**src/rtl/ex_muldiv_seq.sv**
```systemverilog
// ex_muldiv_seq: multi-cycle multiply/divide sequencer beside the EX-stage ALU.
// Iterates a shift-add multiplier or a restoring divider one bit per cycle,
// holds the pipeline through stall while busy, and presents the result for
// a single done cycle.
// Optional feature: define MULDIV_SIGNED_EN for two's-complement operands
// (magnitudes are iterated, the sign is fixed up on the transition to DONE).
//
// Ports:
//   clk, rst_n   clock (rising edge), asynchronous active-low reset
//   start        request valid from ID/EX, sampled only in IDLE
//   op           00 MUL, 01 MULH, 10 DIV, 11 REM
//   A, B         multiplicand/dividend, multiplier/divisor
//   flush        aborts any operation in flight, blocks acceptance in IDLE
//   busy         high in MUL, DIV or DONE
//   stall        pipeline hold request (combinational from start in IDLE)
//   done         one-cycle completion pulse
//   result       selected result, valid with done, held until next accept
module ex_muldiv_seq #(
  parameter int unsigned WIDTH = 32,
  parameter int unsigned CNT_W = 6
) (
  input  logic             clk,
  input  logic             rst_n,
  input  logic             start,
  input  logic [1:0]       op,
  input  logic [WIDTH-1:0] A,
  input  logic [WIDTH-1:0] B,
  input  logic             flush,
  output logic             busy,
  output logic             stall,
  output logic             done,
  output logic [WIDTH-1:0] result
);

  localparam int unsigned W2 = 2 * WIDTH;

  typedef enum logic [1:0] {
    S_IDLE = 2'd0,
    S_MUL  = 2'd1,
    S_DIV  = 2'd2,
    S_DONE = 2'd3
  } state_t;

  state_t           state_q, state_d;
  logic [CNT_W-1:0] cnt_q, cnt_d;
  logic [W2-1:0]    acc_q, acc_d;       // MUL: {product hi, multiplier}; DIV: {remainder, quotient}
  logic [WIDTH-1:0] opnd_q, opnd_d;     // multiplicand or divisor
  logic             sel_q, sel_d;       // op[0]: high half / remainder
  logic [WIDTH-1:0] result_q, result_d;

  logic             accept_c;
  logic             last_c;
  logic [WIDTH:0]   mul_sum;
  logic [W2-1:0]    mul_nxt;
  logic             div_ge;
  logic [WIDTH-1:0] div_diff;
  logic [W2-1:0]    div_nxt;
  logic [W2-1:0]    prod_fix;
  logic [WIDTH-1:0] quo_fix;
  logic [WIDTH-1:0] rem_fix;
  logic [WIDTH-1:0] a_abs;
  logic [WIDTH-1:0] b_abs;

  assign accept_c = (state_q == S_IDLE) && start && !flush;
  assign last_c   = (cnt_q == CNT_W'(WIDTH - 1));

  // Shift-add step: WIDTH+1-bit add keeps the carry, then shift right
  assign mul_sum = {1'b0, acc_q[W2-1:WIDTH]} + (acc_q[0] ? {1'b0, opnd_q} : {(WIDTH+1){1'b0}});
  assign mul_nxt = {mul_sum, acc_q[WIDTH-1:1]};

  // Restoring step: trial-subtract against the shifted remainder (WIDTH+1 bits)
  assign div_ge   = (acc_q[W2-1:WIDTH-1] >= {1'b0, opnd_q});
  assign div_diff = acc_q[W2-2:WIDTH-1] - opnd_q;
  assign div_nxt  = div_ge ? {div_diff, acc_q[WIDTH-2:0], 1'b1} : {acc_q[W2-2:0], 1'b0};

`ifdef MULDIV_SIGNED_EN
  logic neg_q, neg_d;     // product / quotient sign
  logic nega_q, nega_d;   // remainder sign follows the dividend

  assign a_abs    = A[WIDTH-1] ? (~A + 1'b1) : A;
  assign b_abs    = B[WIDTH-1] ? (~B + 1'b1) : B;
  assign prod_fix = neg_q ? (~mul_nxt + 1'b1) : mul_nxt;
  assign quo_fix  = neg_q ? (~div_nxt[WIDTH-1:0] + 1'b1) : div_nxt[WIDTH-1:0];
  assign rem_fix  = nega_q ? (~div_nxt[W2-1:WIDTH] + 1'b1) : div_nxt[W2-1:WIDTH];
`else
  assign a_abs    = A;
  assign b_abs    = B;
  assign prod_fix = mul_nxt;
  assign quo_fix  = div_nxt[WIDTH-1:0];
  assign rem_fix  = div_nxt[W2-1:WIDTH];
`endif

  // State register and datapath registers
  always_ff @(posedge clk or negedge rst_n) begin
    if (!rst_n) begin
      state_q  <= S_IDLE;
      cnt_q    <= '0;
      acc_q    <= '0;
      opnd_q   <= '0;
      sel_q    <= 1'b0;
      result_q <= '0;
`ifdef MULDIV_SIGNED_EN
      neg_q    <= 1'b0;
      nega_q   <= 1'b0;
`endif
    end else begin
      state_q  <= state_d;
      cnt_q    <= cnt_d;
      acc_q    <= acc_d;
      opnd_q   <= opnd_d;
      sel_q    <= sel_d;
      result_q <= result_d;
`ifdef MULDIV_SIGNED_EN
      neg_q    <= neg_d;
      nega_q   <= nega_d;
`endif
    end
  end

  // Next-state and datapath control
  always_comb begin
    state_d  = state_q;
    cnt_d    = cnt_q;
    acc_d    = acc_q;
    opnd_d   = opnd_q;
    sel_d    = sel_q;
    result_d = result_q;
`ifdef MULDIV_SIGNED_EN
    neg_d    = neg_q;
    nega_d   = nega_q;
`endif
    unique case (state_q)
      S_IDLE: begin
        if (accept_c) begin
          sel_d  = op[0];
          cnt_d  = '0;
          acc_d  = {{WIDTH{1'b0}}, (op[1] ? a_abs : b_abs)};
          opnd_d = op[1] ? b_abs : a_abs;
`ifdef MULDIV_SIGNED_EN
          neg_d  = A[WIDTH-1] ^ B[WIDTH-1];
          nega_d = A[WIDTH-1];
`endif
          if (op[1] && (B == '0)) begin
            // Divide by zero: quotient all ones, remainder is the dividend
            state_d  = S_DONE;
            result_d = op[0] ? A : {WIDTH{1'b1}};
          end else begin
            state_d = op[1] ? S_DIV : S_MUL;
          end
        end
      end
      S_MUL: begin
        if (flush) begin
          state_d = S_IDLE;
        end else begin
          acc_d = mul_nxt;
          cnt_d = cnt_q + CNT_W'(1);
          if (last_c) begin
            state_d  = S_DONE;
            result_d = sel_q ? prod_fix[W2-1:WIDTH] : prod_fix[WIDTH-1:0];
          end
        end
      end
      S_DIV: begin
        if (flush) begin
          state_d = S_IDLE;
        end else begin
          acc_d = div_nxt;
          cnt_d = cnt_q + CNT_W'(1);
          if (last_c) begin
            state_d  = S_DONE;
            result_d = sel_q ? rem_fix : quo_fix;
          end
        end
      end
      S_DONE: begin
        state_d = S_IDLE;
      end
      default: begin
        state_d = S_IDLE;
      end
    endcase
  end

  // Outputs: state decodes; done is suppressed while flush is asserted
  assign busy   = (state_q != S_IDLE);
  assign stall  = accept_c || (state_q == S_MUL) || (state_q == S_DIV);
  assign done   = (state_q == S_DONE) && !flush;
  assign result = result_q;

endmodule

```
**config.mk**
```make
export PLATFORM = asap7
export DESIGN_NAME = ex_muldiv_seq
export DESIGN_NICKNAME = d
export VERILOG_FILES = /design/src/rtl/ex_muldiv_seq.sv
export SDC_FILE = /design/constraint.sdc
export NUM_CORES = 1
export LEC_CHECK = 0
export ABC_AREA = 1
export CAP_MARGIN = 15
export CORE_ASPECT_RATIO = 0.75
export CORE_UTILIZATION = 60
export CORNER = TC
export DETAILED_ROUTE_END_ITERATION = 10
export DONT_BUFFER_PORTS = 1
export MAX_ROUTING_LAYER = M5
export PLACE_DENSITY = 0.85
export SETUP_SLACK_MARGIN = 5.0
export SLEW_MARGIN = 20
export SYNTH_ARGS = -nofsm -noshare
export SYNTH_HDL_FRONTEND = slang
export SYNTH_SLANG_ARGS = --single-unit
```
**constraint.sdc**
```tcl
# times in ps, capacitances in fF
create_clock -name clk -period 430 [get_ports clk]
set_clock_uncertainty 5 [all_clocks]
set_input_delay 86 -clock clk [delete_from_list [all_inputs] [get_ports clk]]
set_output_delay 86 -clock clk [all_outputs]
set_load 5 [all_outputs]
```
# [Word level (Yosys, flattened, before mapping)]
# Index checks and enable logic that the tools add are counted.
[word_totals] reg_bits=137 input_bits=70 elab_cells=67
[op_classes] addsub=3 magnitude_cmp=1 eq_ne=12 n_mux=27 n_reduce_logical=18
[ops] operator="$mux W32" count=12
[ops] operator="$mux W64" count=4
[ops] operator="$pmux W64 S3" count=1
[ops] operator="$pmux W32 S3" count=1
[ops] operator="$add A32 B32 Y33" count=1
[ops] operator="$ge A33 B32 Y1" count=1
[ops] operator="$logic_not A32 Y1" count=1
[ops] operator="$sub A32 B32 Y32" count=1
[ops] operator="$mux W6" count=2
[ops] operator="$ne A2 B2 Y1 const B" count=6
[ops] operator="$pmux W6 S2" count=1
[ops] operator="$mux W2" count=5
[ops] operator="$reduce_and A7 Y1" count=1
[ops] operator="$add A6 B1 Y6 const B" count=1
[ops] operator="$eq A6 B5 Y1 const B" count=1
[ops] operator="$pmux W2 S3" count=1
[ops] operator="$eq A2 B2 Y1 const B" count=2
[ops] operator="$logic_and A1 B1 Y1" count=4
[ops] operator="$reduce_and A2 Y1" count=2
[ops] operator="$reduce_and A4 Y1" count=1
[ops] operator="$reduce_bool A2 Y1" count=2
[ops] operator="$ne A3 B1 Y1 const B" count=1
[ops] operator="$reduce_and A3 Y1" count=1
[ops] operator="$reduce_bool A3 Y1" count=1
[ops] operator="other kinds (6)" count=7

# [Longest topological paths before layout]
# Gate-level depths: netlist (run 1).
[depth] depth_word=6 depth_mapped=16

# [Least setup slack after synthesis (run 1)]
# Ideal clock, no wire load.
[synth_path] path_kind="reg2reg" start="register acc_q[33]" end="register result_q[2] (netlist: result[2])" setup_time_ps=24.8 arrival_ps=365.3 required_ps=400.2 slack_ps=34.9 path_stages_with_launch=14 n_path_buf=1 cell_sequence="DFFASRHQNx1 INVx2 NAND2x1 NAND2x1 OAI21x1 OAI21x1 NAND2x1 AOI21x1 OAI21x1 NAND2x2 BUFx6f NOR2x1 OR4x1 AOI21x1"
[synth_via] elab_chain_cells=6
[synth_lines] item="from (decl)" line="46" text="logic [W2-1:0] acc_q, acc_d;"
[synth_lines] item="from (signal assigned)" line="98" text="acc_q <= '0;"
[synth_lines] item="from (signal assigned)" line="109" text="acc_q <= acc_d;"
[synth_lines] item="$sub A32 B32 Y32 or $ge A33 B32 Y1 (tied branches)" line="73, 72"
[synth_lines] item="$mux W64" line="74" text="assign div_nxt = div_ge ? {div_diff, acc_q[WIDTH-2:0], 1'b1} : {acc_q[W2-2:0], 1'b0};"
[synth_lines] item="$mux W32" line="172" text="result_d = sel_q ? rem_fix : quo_fix;"
[synth_lines] item="$mux W32" line="170" text="if (last_c) begin"
[synth_lines] item="$mux W32" line="165" text="if (flush) begin"
[synth_lines] item="$pmux W32 S3 (*)" line="132" text="unique case (state_q)"
[synth_lines] item="to (signal assigned)" line="112" text="result_q <= result_d;"
[synth_lines] item="to (decl)" line="49" text="logic [WIDTH-1:0] result_q, result_d;"
# Mark *: on every way between the ends. The rest lies on a longest branch, timed or not. The select of a mux whose other input is x is not followed.
# A chain may end at the register's enable or synchronous reset.

# [Worst setup path in the final report (run 1)]
[layout_path] start="register state_q[1]" end="output stall"
[layout_via] elab_chain_cells=5
[layout_lines] item="from (decl)" line="44" text="state_t state_q, state_d;"
[layout_lines] item="from (signal assigned)" line="107" text="state_q <= state_d;"
[layout_lines] item="$logic_not A2 Y1" line="64" text="assign accept_c = (state_q == S_IDLE) && start && !flush;"
[layout_lines] item="$logic_and A1 B1 Y1 (2 in a row)" line="64"
[layout_lines] item="$logic_or A1 B1 Y1" line="187" text="assign stall = accept_c || (state_q == S_MUL) || (state_q == S_DIV);"
[layout_lines] item="$logic_or A1 B1 Y1 (*)" line="187"
[layout_lines] item="to (decl)" line="30" text="output logic stall,"
# Mark *: on every way between the ends. The rest lies on a longest branch, timed or not.

==> metrics, run 1 <==
CTS max path bufs=2; Simple-Gate Fraction of Synth Area=0.283; Top FF cell, synth=DFFASRHQNx1; Clk pwr share=0.091; logic gate share of total power=0.789; Post-Syn Area=238 um2; via count=19817; largest family of logic cells by synthesized area=compound AO/OA/AOI/OAI gates; Worst Hold Depth=1; Setup WS post-layout=-5.89 ps; Area Overhead vs Synth=10.1%; R2R Path Start=acc_q[0]; dpl cells=2346; pwr/cell area=20600 nW/um2; RR Endpoint=result[22]; Worst Path Required=339 ps; M3 routed WL=3090 um; HPWL Detailed=5120 um; DRT iter0 DRCs=470; post-route ant nets=0; worst reg2reg path depth=14; Starting Density=0.609; Num CTS Buffers=17; Unique masters post-synth=45; WS Path Type=flip-flop to primary output; final setup vio count=1; share of cells above drive strength 1=0.258; total global-route track usage=0.210; HP Class=input pin to flip-flop; # port buffers=0; FF+latch count, synth=137; DIE HEIGHT=19.2 um; number of global-route vias before repair=16989; Core Box Area=390 um2; Synth warnings=1; first drt pass iteration count=4; GRT overflow=0; DP Worst Slack=-6.53 ps; Seq pwr share=0.120; htree depth=4; DIE WIDTH=25.0 um; Hold EP=sel_q; Min Clock Period, post-route=436 ps; worst hold start=op[0]; Final Max Tran Viols=0; first-pass GRT wire length=9560 um; Int Pwr=2510 uW; number of core rows=63; post-DR vias/cell=8.15; largest net degree at the start of global routing=138; standby leakage power=0.199 uW; Worst R2R Setup Slack=5 ps; clock slew at reported path FFs=13 ps; ys async rst share=1.00; Total Wirelength=6560 um; Critical Path Start=state_q[1]; post-synthesis compound-gate area fraction=0.334; failing checks=negative setup slack; Mapped Avg Cell Area=0.114 um2; Synth Instances=2091; gp weighted congestion=0.778; status=finished with violations; sw frac=0.534; final net count=2365; Max-Cap Viols=0; CP Launch Type=flip-flop; sequential share of the synthesized area=0.218; Period Utilization, post-route=1.01; CP max FO=64; DRT M2 WL=1950 um; DR WL M4=1240 um; die area=481 um2; Worst VDD drop=10.6 mV; post-synthesis xor/xnor area fraction=0.0621; Ports=105; CTS tree=done; Net Sw Power=2880 uW; Adder-Cell Fraction of Synth Area=0.00337; FMAX=2.29 GHz; final hold vios=0; ANT cells=0; measured slew at the worst slew-check pin=198 ps; Root Driver=BUFx8; crit end category=primary output; Post-route DRC=0; fin cells=2431; Max transition margin=0.383; wire per inst=2.70 um; clock sinks=137; RSZ-0062 raised after global routing=yes; worst endpoint data arrival time=345 ps; Clock Latency Late Sink=83 ps
[cell families (layout without fill, tap and decap cells)]
kind of cell | after synthesis | count (layout)
xor+xnor | 92 | 92
flops | 137 | 137
fa+ha+maj | 5 | 5
simple gates | 716 | 716
compound gates | 715 | 715
other cells | 1 | 137
buf+inv | 425 | 503
[layout by cell type, fill, tap and decap left out, types with 5 or more instances in the layout]
| cell | n |
|---|---|
| OR3x1 | 33 |
| AND5x1 | 9 |
| OA22x2 | 5 |
| NAND2x2 | 31 |
| INVx2 | 26 |
| OAI21x1 | 171 |
| BUFx3 | 124 |
| BUFx6f | 14 |
| AO22x1 | 16 |
| AO21x1 | 163 |
| DFFASRHQNx1 | 137 |
| NOR2x1 | 213 |
| AOI21x1 | 202 |
| AOI211x1 | 14 |
| AND3x1 | 14 |
| OA211x2 | 41 |
| AO221x1 | 15 |
| NOR2x2 | 28 |
| NOR3x1 | 5 |
| INVx3 | 5 |
| AOI22x1 | 10 |
| NAND2x1 | 247 |
| TIEHIx1 | 137 |
| XNOR2x2 | 24 |
| AND2x4 | 6 |
| OR2x2 | 5 |
| XOR2x2 | 66 |
| NAND3x1 | 15 |
| AND2x2 | 99 |
| INVx1 | 295 |
| OA21x2 | 72 |
| BUFx16f | 16 |
[power by group through the flow]
stage / Sequential (uW) / Clock (uW) / Combinational [uW]
2_1_floorplan: 644 / 0 / 3490
3_3_place_gp: 654 / 0 / 3930
3_5_place_dp: 658 / 0 / 3980
4_1_cts: 650 / 489 / 4020
5_1_grt: 650 / 503 / 4370
6_report: 644 / 492 / 4250
[cells in the mapped netlist, types with 3 or more instances]
master / instances / area (um2)
MAJx2: 3 / 0.394
AO32x1: 3 / 0.350
INVx2: 15 / 0.875
OA22x2: 5 / 0.729
NOR2x2: 20 / 2.92
NAND2x2: 23 / 3.35
AO221x1: 15 / 2.19
XNOR2x2: 24 / 3.85
OR2x2: 5 / 0.437
OR3x1: 34 / 2.97
NAND3x1: 15 / 2.41
OA211x2: 41 / 4.78
NOR2x1: 221 / 19.3
BUFx4f: 4 / 0.467
AO21x1: 163 / 14.3
OR4x1: 4 / 0.408
BUFx2: 70 / 5.10
BUFx6f: 12 / 1.75
AOI211x1: 14 / 2.45
AOI21x1: 202 / 23.6
NOR3x1: 5 / 0.802
OAI21x1: 171 / 19.9
DFFASRHQNx1: 137 / 51.9
OA21x2: 72 / 7.35
AND2x2: 100 / 8.75
BUFx3: 11 / 0.962
AND2x4: 5 / 0.729
AOI22x1: 10 / 1.46
NAND2x1: 255 / 22.3
AND3x1: 16 / 1.40
AND5x1: 9 / 1.05
AO22x1: 16 / 2.10
INVx1: 307 / 13.4
XOR2x2: 66 / 10.6
[registers in the layout (all words and copies together) (netlist names)]
name	count
result	32
opnd_q	32
cnt_q	6
state_q	2
sel_q	1
acc_q	64
[layout make-up]
class,count,area (um2)
Multi-Input combinational cell,1528,164
Fill cell,1755,128
Sequential cell,137,51.9
Timing Repair Buffer,149,15.4
Inverter,323,14.6
Clock buffer,22,6.04
Tie cell,137,5.99
Tap cell,126,3.67
Clock inverter,9,0.787
[layer usage]
metal / share of wire / up-vias / GRT usage
M1: - / 7072 / -
M2: 0.30 / 10508 / 0.365
M3: 0.47 / 2003 / 0.315
M4: 0.19 / 234 / 0.0675
M5: 0.043 / 0 / 0.0409
M6: 0 / 0 / -
M7: 0 / - / -
[timing repair]
item / in CTS / in global routing
endpoints found under the setup margin: 12 / 44
hold buffers: 1 / 1
setup buffers: 3 / 45
endpoints found under the hold margin: 137 / 11
cloned: 2 / 0
pin swaps: 0 / 36
[how the worst max path moves through the flow]
stage                            end  slack [ps]  cells past startpoint
final                          stall          -6                      6
after global routing      result[22]         -10                     14
after floorplan            result[2]          35                     13
after global placement    result[22]         0.5                     13
after detailed placement  result[22]          -7                     14
after CTS                      stall           7                      7
[per-stage QoR]
step                setup TNS, ps  hold slack (ps)  utilization  power [uW]  cell area, um2
detailed placement          -6.53             57.6        0.635        4640             248
CTS                             0             4.55        0.654        5160             255
global route                -15.5             4.95        0.671        5520             262
global placement                0             56.2        0.635        4590             248
floorplan                       0             54.5            -        4130             244
finish                      -5.89             6.95        0.671        5390             262
[worst max-delay path, stage by stage (launching register included)]
cell and delay, ps:
DFFASRHQNx1 69, INVx1 20, NOR2x1 21, NOR2x1 19, BUFx12 36, NAND2x2 32, BUFx3 29
(Power assumes the default switching activity.)
==> run 2: changes to the inputs <==
- BUFFER_PORTS_ARGS: unset -> -buffer_cell BUFx2_ASAP7_75t_R
- DONT_BUFFER_PORTS: 1 -> unset
- PLACE_DENSITY: 0.85 -> 0.88
==> run 2 against run 1 <==
Compared with the run above:
- the run now ends clean
- global-route usage increased by 0.60 points
- hold slack better by 0.33 ps
- final cell count rose by 4.4%
- sequential share of layout area decreased by 0.54 points
- maximum frequency increased by 1.6%
- utilization grew 1.9 points
- first-iteration DRC count is 31% higher
- non-clock buffer count rose by 105
- final area rose by 2.8%
- flip-flop and latch count stayed put
- sequential power rose by 1%
- die area is the same
==> metrics, run 2 (synthesized netlist as in run 1, its figures left out) <==
setup TNS=0 ps; Clk pwr share=0.094; Root Driver=BUFx8; Post-route DRC=0; final hold vios=0; post-route ant nets=0; total global-route track usage=0.216; Starting Density=0.609; crit end category=flip-flop; final setup vio count=0; Min Clock Period, post-route=429 ps; Reg with most FFs=acc_q; gp weighted congestion=0.783; hold_buf cts=0; Critical Path Slowest Stage Cell=DFFASRHQNx1; pwr/cell area=20300 nW/um2; first-pass GRT wire length=9900 um; Max-Cap Viols=0; Core Box Area=390 um2; CTS tree=done; Seq pwr share=0.119; ANT cells=0; CP Launch Type=flip-flop; share of cells above drive strength 1=0.290; RSZ-0062 raised after global routing=yes; via count=20655; first drt pass iteration count=4; Clock Latency Late Sink=84 ps; wire per inst=2.73 um; HPWL Detailed=5220 um; most frequent cells in the layout=295 x INVx1, 248 x NAND2x1, 214 x NOR2x1; Max transition margin=0.219; clock slew at reported path FFs=13 ps; Ports=105; htree depth=4; Power Total=5460 uW; status=finished clean; Num CTS Buffers=17; CP max stage delay=61 ps; DIE HEIGHT=19.2 um; CTS max path bufs=2; number of core rows=63; Area Overhead vs Synth=13.2%; worst endpoint data arrival time=482 ps; largest net degree at the start of global routing=75; Net Sw Power=2950 uW; DIE WIDTH=25.0 um; Worst Path Required=483 ps; FMAX=2.33 GHz; most common cell after layout, fill and taps aside=INVx1; sw frac=0.540; final net count=2470; post-DR vias/cell=8.14; logic gate share of total power=0.787; Final Max Tran Viols=0; Period Utilization, post-route=0.998; # port buffers=104; clock sinks=137; CP cell instances=BUFx6f, BUFx6f, OR3x1, NAND2x1, NOR2x1, BUFx3, AOI21x1, OAI21x1, INVx1, NAND2x1, XOR2x2, NOR2x2, OAI21x1, AOI21x1; fill count=1612; Total Wirelength=6920 um; Largest register FFs=64; GRT overflow=0; Int Pwr=2510 uW; die area=481 um2; WS Path Type=flip-flop to flip-flop; DRT iter0 DRCs=618; measured slew at the worst slew-check pin=250 ps; Worst VDD drop=9.17 mV; CP max FO=13; HP Class=input pin to async pin; standby leakage power=0.207 uW; number of global-route vias before repair=17889
run 2: final timing paths:
check,end,startpoint,depth (start not counted),slack [ps]
max in group asynchronous,opnd_q[12],rst_n,2,237
max,result[20],acc_q[0],14,1
min,acc_q[56],rst_n,1,7
max reg2reg,result[20],acc_q[0],14,1
min in group clk,sel_q,op[0],2,33
min reg2reg,cnt_q[0],cnt_q[0],1,61
run 2: metal layers:
layer | wire length (um) | part of all wire | global-route usage | vias up
M1 | - | - | - | 7282
M6 | 0 | 0 | - | 0
M2 | 1970 | 0.28 | 0.383 | 10837
M4 | 1330 | 0.19 | 0.0580 | 257
M5 | 274 | 0.040 | 0.0386 | 0
M7 | 0 | 0 | - | -
M3 | 3340 | 0.48 | 0.329 | 2279
run 2: repair_timing:
action | 4_1_cts | 5_1_grt
setup buffers | 6 | 61
gates cloned | 0 | 1
pin swaps | 4 | 43
resized for setup | 4 | 32
endpoints found under the setup margin | 4 | 67
run 2: final cells by class:
cell class / instances / area, um2 / area share
clock inverters: 10 / 1.39 / 0.00514
multi-input cells: 1528 / 163 / 0.607
repair buffers: 254 / 22.2 / 0.0826
flip-flops and latches: 137 / 51.9 / 0.193
well taps: 126 / 3.67 / 0.0136
tie cells: 137 / 5.99 / 0.0223
clock buffers: 22 / 6.17 / 0.0229
inverters: 323 / 14.6 / 0.0541
run 2: power groups by stage:
stage               Sequential (uW)  Clock, uW  Combinational [uW]
floorplan                       644          0                3490
CTS                             657        509                4020
global route                    658        523                4390
detailed placement              665          0                3980
global placement                662          0                3920
finish                          651        512                4300
run 2: per-stage QoR:
| step | hold WS (ps) | utilization | setup WS [ps] | instance area [um2] | std cells |
|---|---|---|---|---|---|
| final | 7.28 | 0.690 | 1.05 | 269 | 2537 |
| after global routing | 7.37 | 0.690 | -7.31 | 269 | 2537 |
| after CTS | 22.8 | 0.672 | 7.21 | 262 | 2475 |
| after detailed placement | 59.9 | 0.651 | -0.429 | 254 | 2437 |
| after global placement | 57.7 | 0.651 | 3.60 | 254 | 2437 |
| after floorplan | 54.5 | - | 34.9 | 244 | 2227 |
run 2: worst max-delay path, delay by kind of cell (launching register included):
kind	cells	cell delay [ps]
AOI/OAI and AO/OA	4	86
xor gates and xnor gates	1	32
DFF	1	61
buffers and inverters	4	95
and+or+nand+nor	5	120
==> run 3: changes to the inputs <==
- PLACE_DENSITY: 0.88 -> unset
- PLACE_DENSITY_LB_ADDON: unset -> 0.08
- RECOVER_POWER: unset -> 50
==> run 3 against run 2 <==
Compared with the run above:
- the run now ends with negative setup slack unresolved
- non-clock buffer count shrank 16
- utilization is 0.43 points lower
- via count is 3.0% lower
- sequential power shrank 0.6%
- critical path depth fell by 8
- clock power about the same
- die area is the same
- final area shrank 0.62%
- critical endpoint is now stall
- highest routed layer unchanged
==> metrics, run 3 (synthesized netlist as in run 1, its figures left out) <==
dpl cells=2455; pwr/cell area=20000 nW/um2; die area=481 um2; HPWL Detailed=5370 um; Max transition margin=0.232; Sequential cell area=51.9 um2; CP Launch Type=flip-flop; final hold vios=0; Final Max Tran Viols=0; worst endpoint data arrival time=345 ps; wire per inst=2.67 um; CP max FO=64; number of global-route vias before repair=17368; failing checks=negative setup slack; standby leakage power=0.205 uW; first drt pass iteration count=4; RSZ-0062 raised after global routing=yes; gp weighted congestion=0.745; CTS tree=done; post-route ant nets=0; hold_buf cts=0; FMAX=2.29 GHz; status=finished with violations; Period Utilization, post-route=1.01; Worst VDD drop=7.82 mV; DRT M2 WL=2270 um; final net count=2454; DR WL M4=908 um; most frequent cells in the layout=296 x INVx1, 245 x NAND2x1, 215 x NOR2x1; DIE HEIGHT=19.2 um; largest net degree at the start of global routing=75; Post-route DRC=0; share of cells above drive strength 1=0.285; Root Driver=BUFx8; Num CTS Buffers=17; first-pass GRT wire length=9810 um; Min Clock Period, post-route=436 ps; post-DR vias/cell=7.95; HP Class=input pin to flip-flop; ANT cells=0; M3 routed WL=3360 um; Area Overhead vs Synth=12.5%; GRT overflow=0; total global-route track usage=0.217; Total Wirelength=6730 um; crit end category=primary output; htree depth=4; DIE WIDTH=25.0 um; number of core rows=63; most common cell after layout, fill and taps aside=INVx1; footprint of the multi-input gates=164 um2; fin cells=2521; CTS max path bufs=2; Reg with most FFs=acc_q; Starting Density=0.609; measured slew at the worst slew-check pin=246 ps; Clock Latency Late Sink=83 ps; DRT iter0 DRCs=517; clock sinks=137; Ports=105; clock slew at reported path FFs=14 ps; Largest register FFs=64; Max-Cap Viols=0; fill count=2142; Core Box Area=390 um2; WS Path Type=flip-flop to primary output; Highest Signal Layer=M5; final setup vio count=1; Power Total=5360 uW; Setup WS post-layout=-6.25 ps; Worst Path Required=339 ps; # port buffers=104; via count=20039
## run 3: final timing paths
path / startpoint / to / slack [ps] / cells after the start
min: op[0] / sel_q / 32 / 2
max in group asynchronous: rst_n / result[10] / 179 / 2
max reg2reg: opnd_q[23] / acc_q[32] / 9 / 13
min reg2reg: cnt_q[4] / cnt_q[4] / 56 / 1
max: state_q[0] / stall / -6 / 6
min in group asynchronous: rst_n / acc_q[21] / 39 / 1
## run 3: critical path, stage by stage (launching register included)
cell         delay [ps]
DFFASRHQNx1          75
INVx2                18
NOR2x1               18
NOR2x1               19
BUFx10               37
NAND2x2              34
BUFx2                34
## run 3: report_power, final
| part | switching, uW | internal, uW |
|---|---|---|
| logic | 2550 | 1650 |
| clock network | 198 | 313 |
| registers | 133 | 514 |
| total | 2880 | 2480 |
## run 3: layout make-up
type | instances | area share
multi-input combinational | 1528 | 0.611
sequential | 137 | 0.194
timing repair buffer | 238 | 0.0763
inverter | 323 | 0.0544
clock buffer | 22 | 0.0229
tie | 137 | 0.0224
tap | 126 | 0.0137
clock inverter | 10 | 0.00528
## run 3: what timing repair did
item / in CTS / in global routing
cloned: 0 / 0
resized for setup: 2 / 30
pin swaps: 1 / 23
endpoints found under the setup margin: 2 / 38
setup buffers: 1 / 33
## run 3: layer usage
layer / global-route usage / up-vias
M7: - / -
M6: - / 0
M5: 0.0289 / 0
M4: 0.0418 / 162
M3: 0.347 / 1680
M2: 0.390 / 10948
M1: - / 7249
## run 3: metrics by stage
step	cell area, um2	setup TNS [ps]	utilization	setup WS (ps)	hold slack [ps]
6_report	268	-6.25	0.686	-6.25	32.1
5_1_grt	268	-7.55	0.686	-2.89	30.6
4_1_cts	263	0	0.675	4.37	20.7
3_5_place_dp	256	0	0.655	4.36	56.6
3_3_place_gp	256	0	0.655	7.77	56.1
2_1_floorplan	244	0	-	34.9	54.5
